==> config.mk <==
export PLATFORM = ihp-sg13g2
export DESIGN_NAME = spi_cmd_seq
export DESIGN_NICKNAME = d
export VERILOG_FILES = /design/src/rtl/spi_pkg.sv /design/src/rtl/spi_sync_fifo.sv /design/src/rtl/spi_cmd_seq.sv
export SDC_FILE = /design/constraint.sdc
export NUM_CORES = 1
export LEC_CHECK = 0
export BUFFER_PORTS_ARGS = -buffer_cell sg13g2_buf_1
export CORE_MARGIN = 20
export CORE_UTILIZATION = 35
export CTS_CLUSTER_SIZE = 7
export DETAILED_ROUTE_END_ITERATION = 10
export PLACE_DENSITY = 0.57
export SYNTH_ARGS = -nofsm -noshare
export SYNTH_HDL_FRONTEND = slang
export SYNTH_SLANG_ARGS = --single-unit
export TNS_END_PERCENT = 100
==> constraint.sdc <==
create_clock -name clk -period 1.8 [get_ports clk]
set_input_delay 0.18 -clock clk [delete_from_list [all_inputs] [get_ports clk]]
set_output_delay 0.18 -clock clk [all_outputs]
set_load 0.05 [all_outputs]
==> src/rtl/spi_pkg.sv <==
// Shared types for the SPI command sequencer: FSM states, error codes and the
// {CPOL,CPHA} mode encoding used by spi_master.
package spi_pkg;

  typedef enum logic [2:0] {
    ST_IDLE,
    ST_LOAD,
    ST_START,
    ST_BUSY,
    ST_DONE
  } spi_seq_st_t;

  localparam logic [1:0] ERR_NONE    = 2'd0;
  localparam logic [1:0] ERR_ILLEGAL = 2'd1;
  localparam logic [1:0] ERR_TIMEOUT = 2'd2;
  localparam logic [1:0] ERR_COUNT   = 2'd3;

  typedef enum logic [1:0] {
    SPI_MODE0 = 2'b00,
    SPI_MODE1 = 2'b01,
    SPI_MODE2 = 2'b10,
    SPI_MODE3 = 2'b11
  } spi_mode_t;

endpackage

==> src/rtl/spi_sync_fifo.sv <==
// Single-clock first-word-fall-through FIFO with occupancy/free outputs and a
// flush that discards everything stored before the current cycle.
module spi_sync_fifo #(
  parameter int unsigned WIDTH = 8,
  parameter int unsigned DEPTH = 16
) (
  input  logic                       clk,
  input  logic                       rst,
  input  logic                       push,
  input  logic [WIDTH-1:0]           din,
  input  logic                       pop,
  input  logic                       flush,
  output logic [WIDTH-1:0]           dout,
  output logic [$clog2(DEPTH):0]     count,
  output logic [$clog2(DEPTH):0]     free
);

  localparam int unsigned AW = $clog2(DEPTH);
  localparam int unsigned PW = AW + 1;
  localparam logic [AW:0] PTR_ONE = {{AW{1'b0}}, 1'b1};

  logic [WIDTH-1:0] mem [DEPTH];
  logic [AW:0]      wptr, rptr;
  logic             empty, full, do_push, do_pop;

  assign count   = wptr - rptr;
  assign free    = PW'(DEPTH) - count;
  assign empty   = (count == '0);
  assign full    = (count == PW'(DEPTH));
  assign do_push = push & ~full;
  assign do_pop  = pop & ~empty;
  // Empty head reads as zero so downstream outputs have a defined reset value.
  assign dout    = empty ? '0 : mem[rptr[AW-1:0]];

  always_ff @(posedge clk or posedge rst) begin
    if (rst) begin
      wptr <= '0;
      rptr <= '0;
    end else begin
      if (do_push) wptr <= wptr + PTR_ONE;
      if (flush)       rptr <= wptr;
      else if (do_pop) rptr <= rptr + PTR_ONE;
    end
  end

  always_ff @(posedge clk) begin
    if (do_push) mem[wptr[AW-1:0]] <= din;
  end

endmodule

==> src/rtl/spi_cmd_seq.sv <==
// Command sequencer in front of spi_master: buffers write payload, launches one
// transaction per command, collects read bytes and reports done/timeout/errors.
module spi_cmd_seq
  import spi_pkg::*;
#(
  parameter int unsigned MOSI_ADDR_BYTE = 1,
  parameter int unsigned SLAVE_NUM      = 1,
  parameter int unsigned FIFO_DEPTH     = 16,
  parameter int unsigned TIMEOUT_CYC    = 4096
) (
  input  logic                        clk,
  input  logic                        rst,
  input  logic                        cmd_vld,
  output logic                        cmd_rdy,
  input  logic                        cmd_wr,
  input  logic [1:0]                  cmd_mode,
  input  logic [7:0]                  cmd_slv,
  input  logic [8*MOSI_ADDR_BYTE-1:0] cmd_addr,
  input  logic [7:0]                  cmd_num,
  input  logic                        wd_vld,
  output logic                        wd_rdy,
  input  logic [7:0]                  wd_data,
  output logic                        rd_vld,
  input  logic                        rd_rdy,
  output logic [7:0]                  rd_data,
  output logic                        rd_last,
  output logic [7:0]                  r_data,
  output logic [8*MOSI_ADDR_BYTE-1:0] r_address,
  output logic [7:0]                  r_data_num,
  output logic                        r_trg_start,
  output logic [7:0]                  r_slv_sel,
  output logic [7:0]                  r_spi_mode,
  output logic                        r_spi_wr,
  input  logic                        m_en,
  input  logic [7:0]                  m_data,
  input  logic                        m_fnl,
  output logic                        busy,
  output logic                        done,
  output logic                        err,
  output logic [1:0]                  err_code
);

  localparam int unsigned AW = $clog2(FIFO_DEPTH);
  localparam int unsigned TW = $clog2(TIMEOUT_CYC + 1);

  spi_seq_st_t   state, state_nxt;
  logic [7:0]    byte_cnt, cnt_nxt;
  logic [TW-1:0] to_cnt;
  logic          cmd_acc, cmd_ok;
  logic          ill, fin_err, to_err;
  logic          wf_pop, wf_flush, rf_push, rf_pop;
  logic [AW:0]   wf_count, wf_free, rf_count, rf_free;
  logic [8:0]    rf_dout;

  assign cmd_rdy     = (state == ST_IDLE);
  assign busy        = (state != ST_IDLE);
  assign done        = (state == ST_DONE);
  assign r_trg_start = (state == ST_START);
  assign cmd_acc     = cmd_vld & cmd_rdy;
  assign cmd_ok      = (cmd_num != 8'd0) && (cmd_num <= 8'(FIFO_DEPTH)) &&
                       ({1'b0, cmd_slv} < 9'(SLAVE_NUM));
  assign cnt_nxt     = byte_cnt + {7'd0, m_en};
  assign wd_rdy      = |wf_free;
  assign rd_vld      = |rf_count;
  assign rf_pop      = rd_vld & rd_rdy;
  assign {rd_last, rd_data} = rf_dout;

  spi_sync_fifo #(.WIDTH(8), .DEPTH(FIFO_DEPTH)) u_wr_fifo (
    .clk   (clk),
    .rst   (rst),
    .push  (wd_vld),
    .din   (wd_data),
    .pop   (wf_pop),
    .flush (wf_flush),
    .dout  (r_data),
    .count (wf_count),
    .free  (wf_free)
  );

  spi_sync_fifo #(.WIDTH(9), .DEPTH(FIFO_DEPTH)) u_rd_fifo (
    .clk   (clk),
    .rst   (rst),
    .push  (rf_push),
    .din   ({cnt_nxt == r_data_num, m_data}),
    .pop   (rf_pop),
    .flush (1'b0),
    .dout  (rf_dout),
    .count (rf_count),
    .free  (rf_free)
  );

  always_comb begin
    state_nxt = state;
    ill       = 1'b0;
    fin_err   = 1'b0;
    to_err    = 1'b0;
    wf_pop    = 1'b0;
    wf_flush  = 1'b0;
    rf_push   = 1'b0;
    case (state)
      ST_IDLE: begin
        if (cmd_acc) begin
          if (cmd_ok) state_nxt = ST_LOAD;
          else        ill       = 1'b1;
        end
      end
      ST_LOAD: begin
        // Read space is reserved up front so the read FIFO cannot overflow.
        if (r_spi_wr ? (8'(wf_count) >= r_data_num) : (8'(rf_free) >= r_data_num))
          state_nxt = ST_START;
      end
      ST_START: state_nxt = ST_BUSY;
      ST_BUSY: begin
        wf_pop  = r_spi_wr & m_en;
        rf_push = ~r_spi_wr & m_en;
        if (m_fnl) begin
          state_nxt = ST_DONE;
          wf_flush  = r_spi_wr;
          fin_err   = (cnt_nxt != r_data_num);
        end else if (to_cnt == TW'(TIMEOUT_CYC - 1)) begin
          state_nxt = ST_IDLE;
          wf_flush  = r_spi_wr;
          to_err    = 1'b1;
        end
      end
      ST_DONE: state_nxt = ST_IDLE;
      default: state_nxt = ST_IDLE;
    endcase
  end

  always_ff @(posedge clk or posedge rst) begin
    if (rst) begin
      state      <= ST_IDLE;
      byte_cnt   <= '0;
      to_cnt     <= '0;
      err        <= 1'b0;
      err_code   <= ERR_NONE;
      r_address  <= '0;
      r_data_num <= '0;
      r_slv_sel  <= '0;
      r_spi_mode <= '0;
      r_spi_wr   <= 1'b0;
    end else begin
      state <= state_nxt;
      err   <= ill | fin_err | to_err;
      if (ill)          err_code <= ERR_ILLEGAL;
      else if (fin_err) err_code <= ERR_COUNT;
      else if (to_err)  err_code <= ERR_TIMEOUT;
      if (cmd_acc && cmd_ok) begin
        r_address  <= cmd_addr;
        r_data_num <= cmd_num;
        r_slv_sel  <= cmd_slv;
        r_spi_mode <= {6'b0, spi_mode_t'(cmd_mode)};
        r_spi_wr   <= cmd_wr;
      end
      if (state == ST_START) begin
        byte_cnt <= '0;
        to_cnt   <= '0;
      end else if (state == ST_BUSY) begin
        byte_cnt <= cnt_nxt;
        to_cnt   <= to_cnt + TW'(1);
      end
    end
  end

endmodule
==> impl_results.md, run 1 <==
- Count of buffers from port buffering: roughly 100
- Sequential cell area fraction in the yosys report: 0.539
- Post-synth top cells: dfrbpq_1 (346), mux2_1 (290), mux4_1 (85), buf_1 (76), o21ai_1 (55)
- Routed Antenna Nets: 0
- Hold buffers post-CTS: 0
- Initial Utilization: 0.356
- Final RePlAce weighted congestion: 0.479
- Max-cap violation count: 0
- WP data arrival: roughly 2.0 ns
- Ys flop type: dfrbpq_1
- # DRC: 0
- RSZ-0062 raised after global routing: true
- Post-Place Cells: between 1500 and 2000
- GRT Overall Usage: 0.0634
- Clock skew: 0.00500 ns
- Critical path capture point type: flop
- Final slew viol count: 0
- WL Metal2: roughly 30 mm
- Vias after detailed routing: 10500
- Synth top area cells: dfrbpq_1 (54%), mux2_1 (17%), mux4_1 (10%)
- Detailed placement HPWL: roughly 42 mm
- Routed wl Metal3: about 26 mm
- CTS H-tree lvls: 3
- Max-fanout violation count: 0
- Final WS setup: -0.0133 ns
- Final setup vio count: 12
- Area Overhead vs Synth: 21.0%
- Critical-path cell list: nor2b_2, a21oi_2, o21ai_1, buf_2, buf_1, nand2b_1, o21ai_1, a22oi_1, o21ai_1, buf_8, buf_16, buf_8, nor3_2, buf_8, mux2_1
- Total CTS buffers: just under 60
- GR peak layer: Metal2
- Filler cells: 5047
- Final critical-path required period: around 1.8 ns
- IO Count: around 110
- Outcome: finished, violations left
- GR Util Metal3: 0.107
- Die width: between 300 and 400 um
- Tap cells: 0
- Share of cells above drive strength 1: 0.130
- Startpoint types: flop
- Yosys warns: 1
- Crit path kind: reg2reg
- Fmax: 0.551 GHz
- Vias in the first global route: 11900
- Vias per Instance: roughly 5.9
- CP delay by family, top: buffers and inverters
- Crit-path slowest cell: dfrbpq_2
- Reg clk slew, reported paths: around 0.020 ns
- Total power: around 29 mW
- Worst hold slack: about 0.075 ns
- CP max stage delay: between 0.15 and 0.2 ns
- Largest net degree at the start of global routing: 9
- WL/cell: 31.4 um
- Metal4 usage in global routing: 0.000109
- Clock Latency Late Sink: 0.28 ns
- Worst VDD drop: between 0.007 and 0.008 V
- Slew @ Worst Pin: approximately 0.39 ns
- Worst path bufs/invs: 6
- Failing checks: setup timing
- Final Cell Area: 0.0381 mm^2
- Area leader, netlist: dfrbpq_1
- LEAKAGE: roughly 3400 nW
- First-pass GRT wire length: about 86 mm
- CP required: a little under 2 ns
- Hold Path Class: in2reg
- Layout Utilization: 0.431
- #FFs+latches synth: 346
- Cells after synthesis: approximately 1300
- CTS tree: built
- Placed standard-cell area: roughly 0.034 mm^2
- Metal4 Wirelength: around 410 um
- Non-Filler Instances: between 1500 and 2000
- Setup WS pre-CTS: -0.0483 ns
- Height of the die: 340 um
- WL final: about 56 mm
- P per Cell Area: 764 mW/mm^2
- Mapped cell area: 0.0315 mm^2
- Critical Path Fanout Max: 8
- Congestion Overflow GR: 0
- Hold Vio Cnt, Final: 0
- Fin Setup TNS: -0.0782 ns
- Starting DRT DRC Count: roughly 360
- Grt Metal2 use: 0.150
- CTS Buffer Depth: 3
- CTS root buf: buf_16
- Initial antenna violation count: 0
- Clock Sinks: 346
- Initial DRT Pass Iterations: 5
- Top-area cell type share of the netlist area: 0.539
- Synth unique cells: 40
- Tcrit/Tclk final: 1.01
- Core box area: between 0.08 and 0.09 mm^2
- Slew headroom: 0.844
- Final net count: around 1800
- Site Rows: just under 80
- Ant. Diodes: 0
- Top-count cell post-synth: dfrbpq_1
- Multi-input combinational cell area: 0.0126 mm^2
- Register area: between 0.015 and 0.02 mm^2
- Full die area: 0.115 mm^2
- Avg Cell Area, Syn: between 20 and 25 um^2
state kept, by name, indices dropped and copies added (netlist names), 2 cells and up:
signal and count:
u_rd_fifo.mem 144, u_wr_fifo.mem 128, to_cnt 13, byte_cnt 8
r_address 8, r_data_num 8, r_slv_sel 8, u_rd_fifo.rptr 5
u_rd_fifo.wptr 5, u_wr_fifo.rptr 5, u_wr_fifo.wptr 5, state 3
err_code 2, r_spi_mode 2
cell usage in the layout (no fill, tap or decap), types with 18 or more instances in the layout:
cell,count
buf_2,24
buf_1,209
buf_4,18
tiehi,272
nor2b_2,21
o21ai_1,55
nand3_1,24
dfrbpq_1,341
xnor2_1,32
a21oi_1,23
mux2_1,290
nor2_1,22
buf_8,56
buf_16,67
nand2_1,54
inv_1,28
mux4_1,85
nor2b_1,25
report_power, final:
part           internal (mW)  switching (mW)
combinational           4.67            3.46
sequential              12.7           0.609
clock                   5.24            2.45
layer usage:
| layer | vias up | part of all wire |
|---|---|---|
| Metal2 | 4806 | 0.54 |
| Metal1 | 5675 | - |
| Metal4 | 0 | 0.0073 |
| Metal3 | 66 | 0.46 |
| Metal5 | - | 0 |
timing repair:
item,4_1_cts,5_1_grt
cloned,0,0
setup endpoints to repair,26,221
gates resized for setup,67,31
pin swaps,8,24
setup buffers,13,26
cells by family (layout without fill, tap and decap cells):
kind of cell | Yosys count | count (layout) | synth area share
compound gates | 102 | 102 | 0.0318
xor+xnor | 41 | 41 | 0.0189
buf+inv | 173 | 404 | 0.0635
flops | 346 | 346 | 0.539
mux | 375 | 375 | 0.270
other cells | 2 | 278 | 0.000461
simple gates | 248 | 248 | 0.0765
worst register-to-register path, stage delays in order (launching register included):
cell      delay, ns
dfrbpq_2       0.19
nor2b_2        0.12
a21oi_2        0.04
o21ai_1        0.09
buf_2          0.11
buf_1          0.08
nand2b_1       0.07
o21ai_1        0.06
a22oi_1        0.10
o21ai_1        0.11
buf_8          0.11
buf_16         0.08
buf_8          0.07
nor3_2         0.14
buf_8          0.14
mux2_1         0.16
layout make-up:
cell class,count,share of cell area
Sequential cell,346,0.445
Multi-Input combinational cell,766,0.330
Timing Repair Buffer,309,0.0895
Clock buffer,65,0.0774
Tie cell,278,0.0530
Inverter,29,0.00419
Clock inverter,1,0.000286
final timing paths:
| path | cells past startpoint | from | to | slack, ns |
|---|---|---|---|---|
| max | 15 | u_rd_fifo.wptr[1] | u_rd_fifo.mem[10][3] | -0.01 |
| min | 3 | cmd_num[3] | r_data_num[3] | 0.07 |
| max reg2reg | 15 | u_rd_fifo.wptr[1] | u_rd_fifo.mem[10][3] | -0.01 |
| min reg2reg | 1 | r_slv_sel[7] | r_slv_sel[7] | 0.27 |
| max in group asynchronous | 4 | rst | to_cnt[10] | 1.03 |
| min in group asynchronous | 2 | rst | r_address[1] | 0.23 |
Power figures use the tool's default switching activity.
==> inputs of run 2 (changes only) <==
--- a/config.mk
+++ b/config.mk
@@ -10,7 +10,7 @@
 export CORE_UTILIZATION = 35
 export CTS_CLUSTER_SIZE = 7
 export DETAILED_ROUTE_END_ITERATION = 10
-export PLACE_DENSITY = 0.57
+export PLACE_DENSITY = 0.59
 export SYNTH_ARGS = -nofsm -noshare
 export SYNTH_HDL_FRONTEND = slang
 export SYNTH_SLANG_ARGS = --single-unit
==> constraint.sdc (replaced) <==
create_clock -name clk -period 1.5 [get_ports clk]
set_input_delay 0.15 -clock clk [delete_from_list [all_inputs] [get_ports clk]]
set_output_delay 0.15 -clock clk [all_outputs]
set_load 0.05 [all_outputs]
==> impl_results.md, run 2 (synthesis results as in run 1) <==
- Outcome: finished, violations left
- Failing checks: setup timing
- Metal4 Wirelength: 774 um (+87%)
- Commonest non-fill, non-tap cell in the layout: dfrbpq_1
- CTS root buf: buf_16
- Final slew viol count: 0 (unchanged)
- Critical path capture point type: flop
- Vias after detailed routing: 11000 (+4.7%)
- WL final: 59.3 mm (+5.2%)
- Total CTS buffers: 59 (unchanged)
- Congestion Overflow GR: 0 (unchanged)
- Startpoint types: flop
- Tap cells: 0 (unchanged)
- Slew @ Worst Pin: 0.439 ns (+0.0470 ns)
- Routed wl Metal3: 25.8 mm (+0.49%)
- P per Cell Area: 901 mW/mm^2 (+18%)
- # DRC: 0 (unchanged)
- WL/cell: 31.4 um (about the same)
- Setup WS pre-CTS: -0.231 ns (-0.183 ns)
- RSZ-0062 raised after global routing: true
- Hold Vio Cnt, Final: 0 (unchanged)
- Site Rows: 78 (unchanged)
- Final net count: 1928 (+4.8%)
- IO Count: 109 (unchanged)
- Area Overhead vs Synth: 25.7%
- CP max stage delay: 0.19 ns (about the same)
- Fmax: 0.554 GHz (+0.40%)
- Most frequent CP cell: o21ai_1
- Max-fanout violation count: 0 (unchanged)
- GRT Overall Usage: 0.0668 (+0.00345)
- Clock Sinks: 346 (unchanged)
- Final WS setup: -0.306 ns (-0.293 ns)
- Initial Utilization: 0.356 (unchanged)
- CTS Buffer Depth: 3 (unchanged)
- Core box area: 0.0883 mm^2 (unchanged)
- Fin Setup TNS: -56.57 ns (-56.49 ns)
- Height of the die: 340 um (unchanged)
- CP required: 1.66 ns (-0.30 ns)
- Final setup vio count: 303 (+291)
- Vias per Instance: 5.85 (-0.54%)
- Critical Path Fanout Max: 8 (unchanged)
- Count of buffers from port buffering: 102 (unchanged)
- Clock Latency Late Sink: 0.29 ns (about the same)
- Ant. Diodes: 0 (unchanged)
- Worst VDD drop: 0.0145 V (+87%)
- Layout Utilization: 0.448 (+0.0166)
- WP data arrival: 1.97 ns (about the same)
- CTS tree: built
- Detailed placement HPWL: 43.5 mm (+4.7%)
- Largest net degree at the start of global routing: 9 (unchanged)
- First-pass GRT wire length: 90.1 mm (+4.9%)
- Max-cap violation count: 0 (unchanged)
- Critical-path cell list: nand2b_2, a21oi_2, o21ai_1, buf_2, buf_2, nand2b_1, o21ai_1, a22oi_1, o21ai_1, buf_8, buf_16, nor3_2, buf_8, mux2_1
- Hold Path Class: in2reg
- Slew headroom: 0.825 (-0.0187)
- Die width: 340 um (unchanged)
- Max reg flops: 144 (unchanged)
- Crit-path slowest cell: dfrbpq_2
- Clock skew: 0.00640 ns (+0.00141 ns)
- Commonest cells after routing, fill and taps aside: dfrbpq_1 (341), mux2_1 (290), tiehi (272), buf_1 (258), buf_8 (90)
- Initial antenna violation count: 0 (unchanged)
- Worst hold slack: 0.0546 ns (-0.0200 ns)
- Reg clk slew, reported paths: 0.02 ns (about the same)
- Routed Antenna Nets: 0 (unchanged)
- CTS H-tree lvls: 3 (unchanged)
- Tcrit/Tclk final: 1.20 (+0.197)
- Full die area: 0.115 mm^2 (unchanged)
- Vias in the first global route: 12000 (+1.5%)
- Share of cells above drive strength 1: 0.164 (+0.0338)
- Final critical-path required period: 1.81 ns (-0.00726 ns)
- Crit path kind: reg2reg
- LEAKAGE: 3350 nW (-1.8%)
- Starting DRT DRC Count: 432 (+21%)
- WL Metal2: 32.7 mm (+8.0%)
- Initial DRT Pass Iterations: 4 (-1)
- Final RePlAce weighted congestion: 0.482 (+0.61%)
## run 2: cell types whose count changed in the layout (fill, tap and decap cells not counted), moves of 4 or more
| cell | previous run | this run |
|---|---|---|
| nor3_2 | 13 | 19 |
| buf_2 | 24 | 34 |
| nor4_2 | 5 | 9 |
| nor3_1 | 11 | 5 |
| nor4_1 | 10 | 6 |
| buf_8 | 56 | 90 |
| nand2_1 | 54 | 43 |
| buf_1 | 209 | 258 |
| nand2_2 | 4 | 15 |
## run 2: critical path: cells and delay by family (launching register included)
kind | cells | cell delay (ns)
AO/OA/AOI/OAI | 5 | 0.46
AND/OR/NAND/NOR | 3 | 0.31
buffers and inverters | 5 | 0.55
multiplexers | 1 | 0.16
flip-flops | 1 | 0.19
## run 2: metrics by stage
stage | cells | power [mW] | instance area, um^2
finish | 1888 | 35.6 | 39600
global route | 1888 | 37.1 | 39600
CTS | 1864 | 35.7 | 39100
detailed placement | 1773 | 25.9 | 35400
global placement | 1773 | 25.8 | 35400
floorplan | 1563 | 23.2 | 33600
## run 2: path summary, 6_finish.rpt
check / startpoint / endpoint / slack, ns / cells after the start
worst min register to register: r_slv_sel[6] / r_slv_sel[6] / 0.27 / 1
worst max register to register: u_rd_fifo.wptr[1] / u_rd_fifo.mem[6][7] / -0.31 / 14
max in group asynchronous: rst / err / 0.89 / 4
min in group asynchronous: rst / r_address[6] / 0.13 / 2
worst max-delay path: u_rd_fifo.wptr[1] / u_rd_fifo.mem[6][7] / -0.31 / 14
worst min-delay path: cmd_addr[7] / r_address[7] / 0.05 / 2
## run 2: area by class of cell
class	instances	area, um^2
clock buffers	70	2980
clock inverters	1	10.9
fillers	4975	48800
inverters	29	165
multi-input cells	766	12700
flip-flops and latches	346	17000
tie cells	278	2020
repair buffers	398	4670
## run 2: power by group
group,switching [mW],internal (mW),total [mW]
sequential,0.708,15.2,15.9
combinational,4.39,6.01,10.4
clock,2.97,6.33,9.31
total,8.08,27.6,35.6
## run 2: what timing repair did
| item | CTS | global route |
|---|---|---|
| pin swaps | 35 | 36 |
| endpoints found under the hold margin | 2 | 0 |
| resized for setup | 95 | 42 |
| setup buffers | 22 | 32 |
| hold buffers | 2 | 0 |
| endpoints found under the setup margin | 310 | 319 |
## run 2: routing by layer
layer	GRT usage	vias to the layer above	part of all wire
Metal1	-	5886	-
Metal2	0.166	5064	0.55
Metal3	0.107	90	0.44
Metal4	0	0	0.013
Metal5	0	-	0
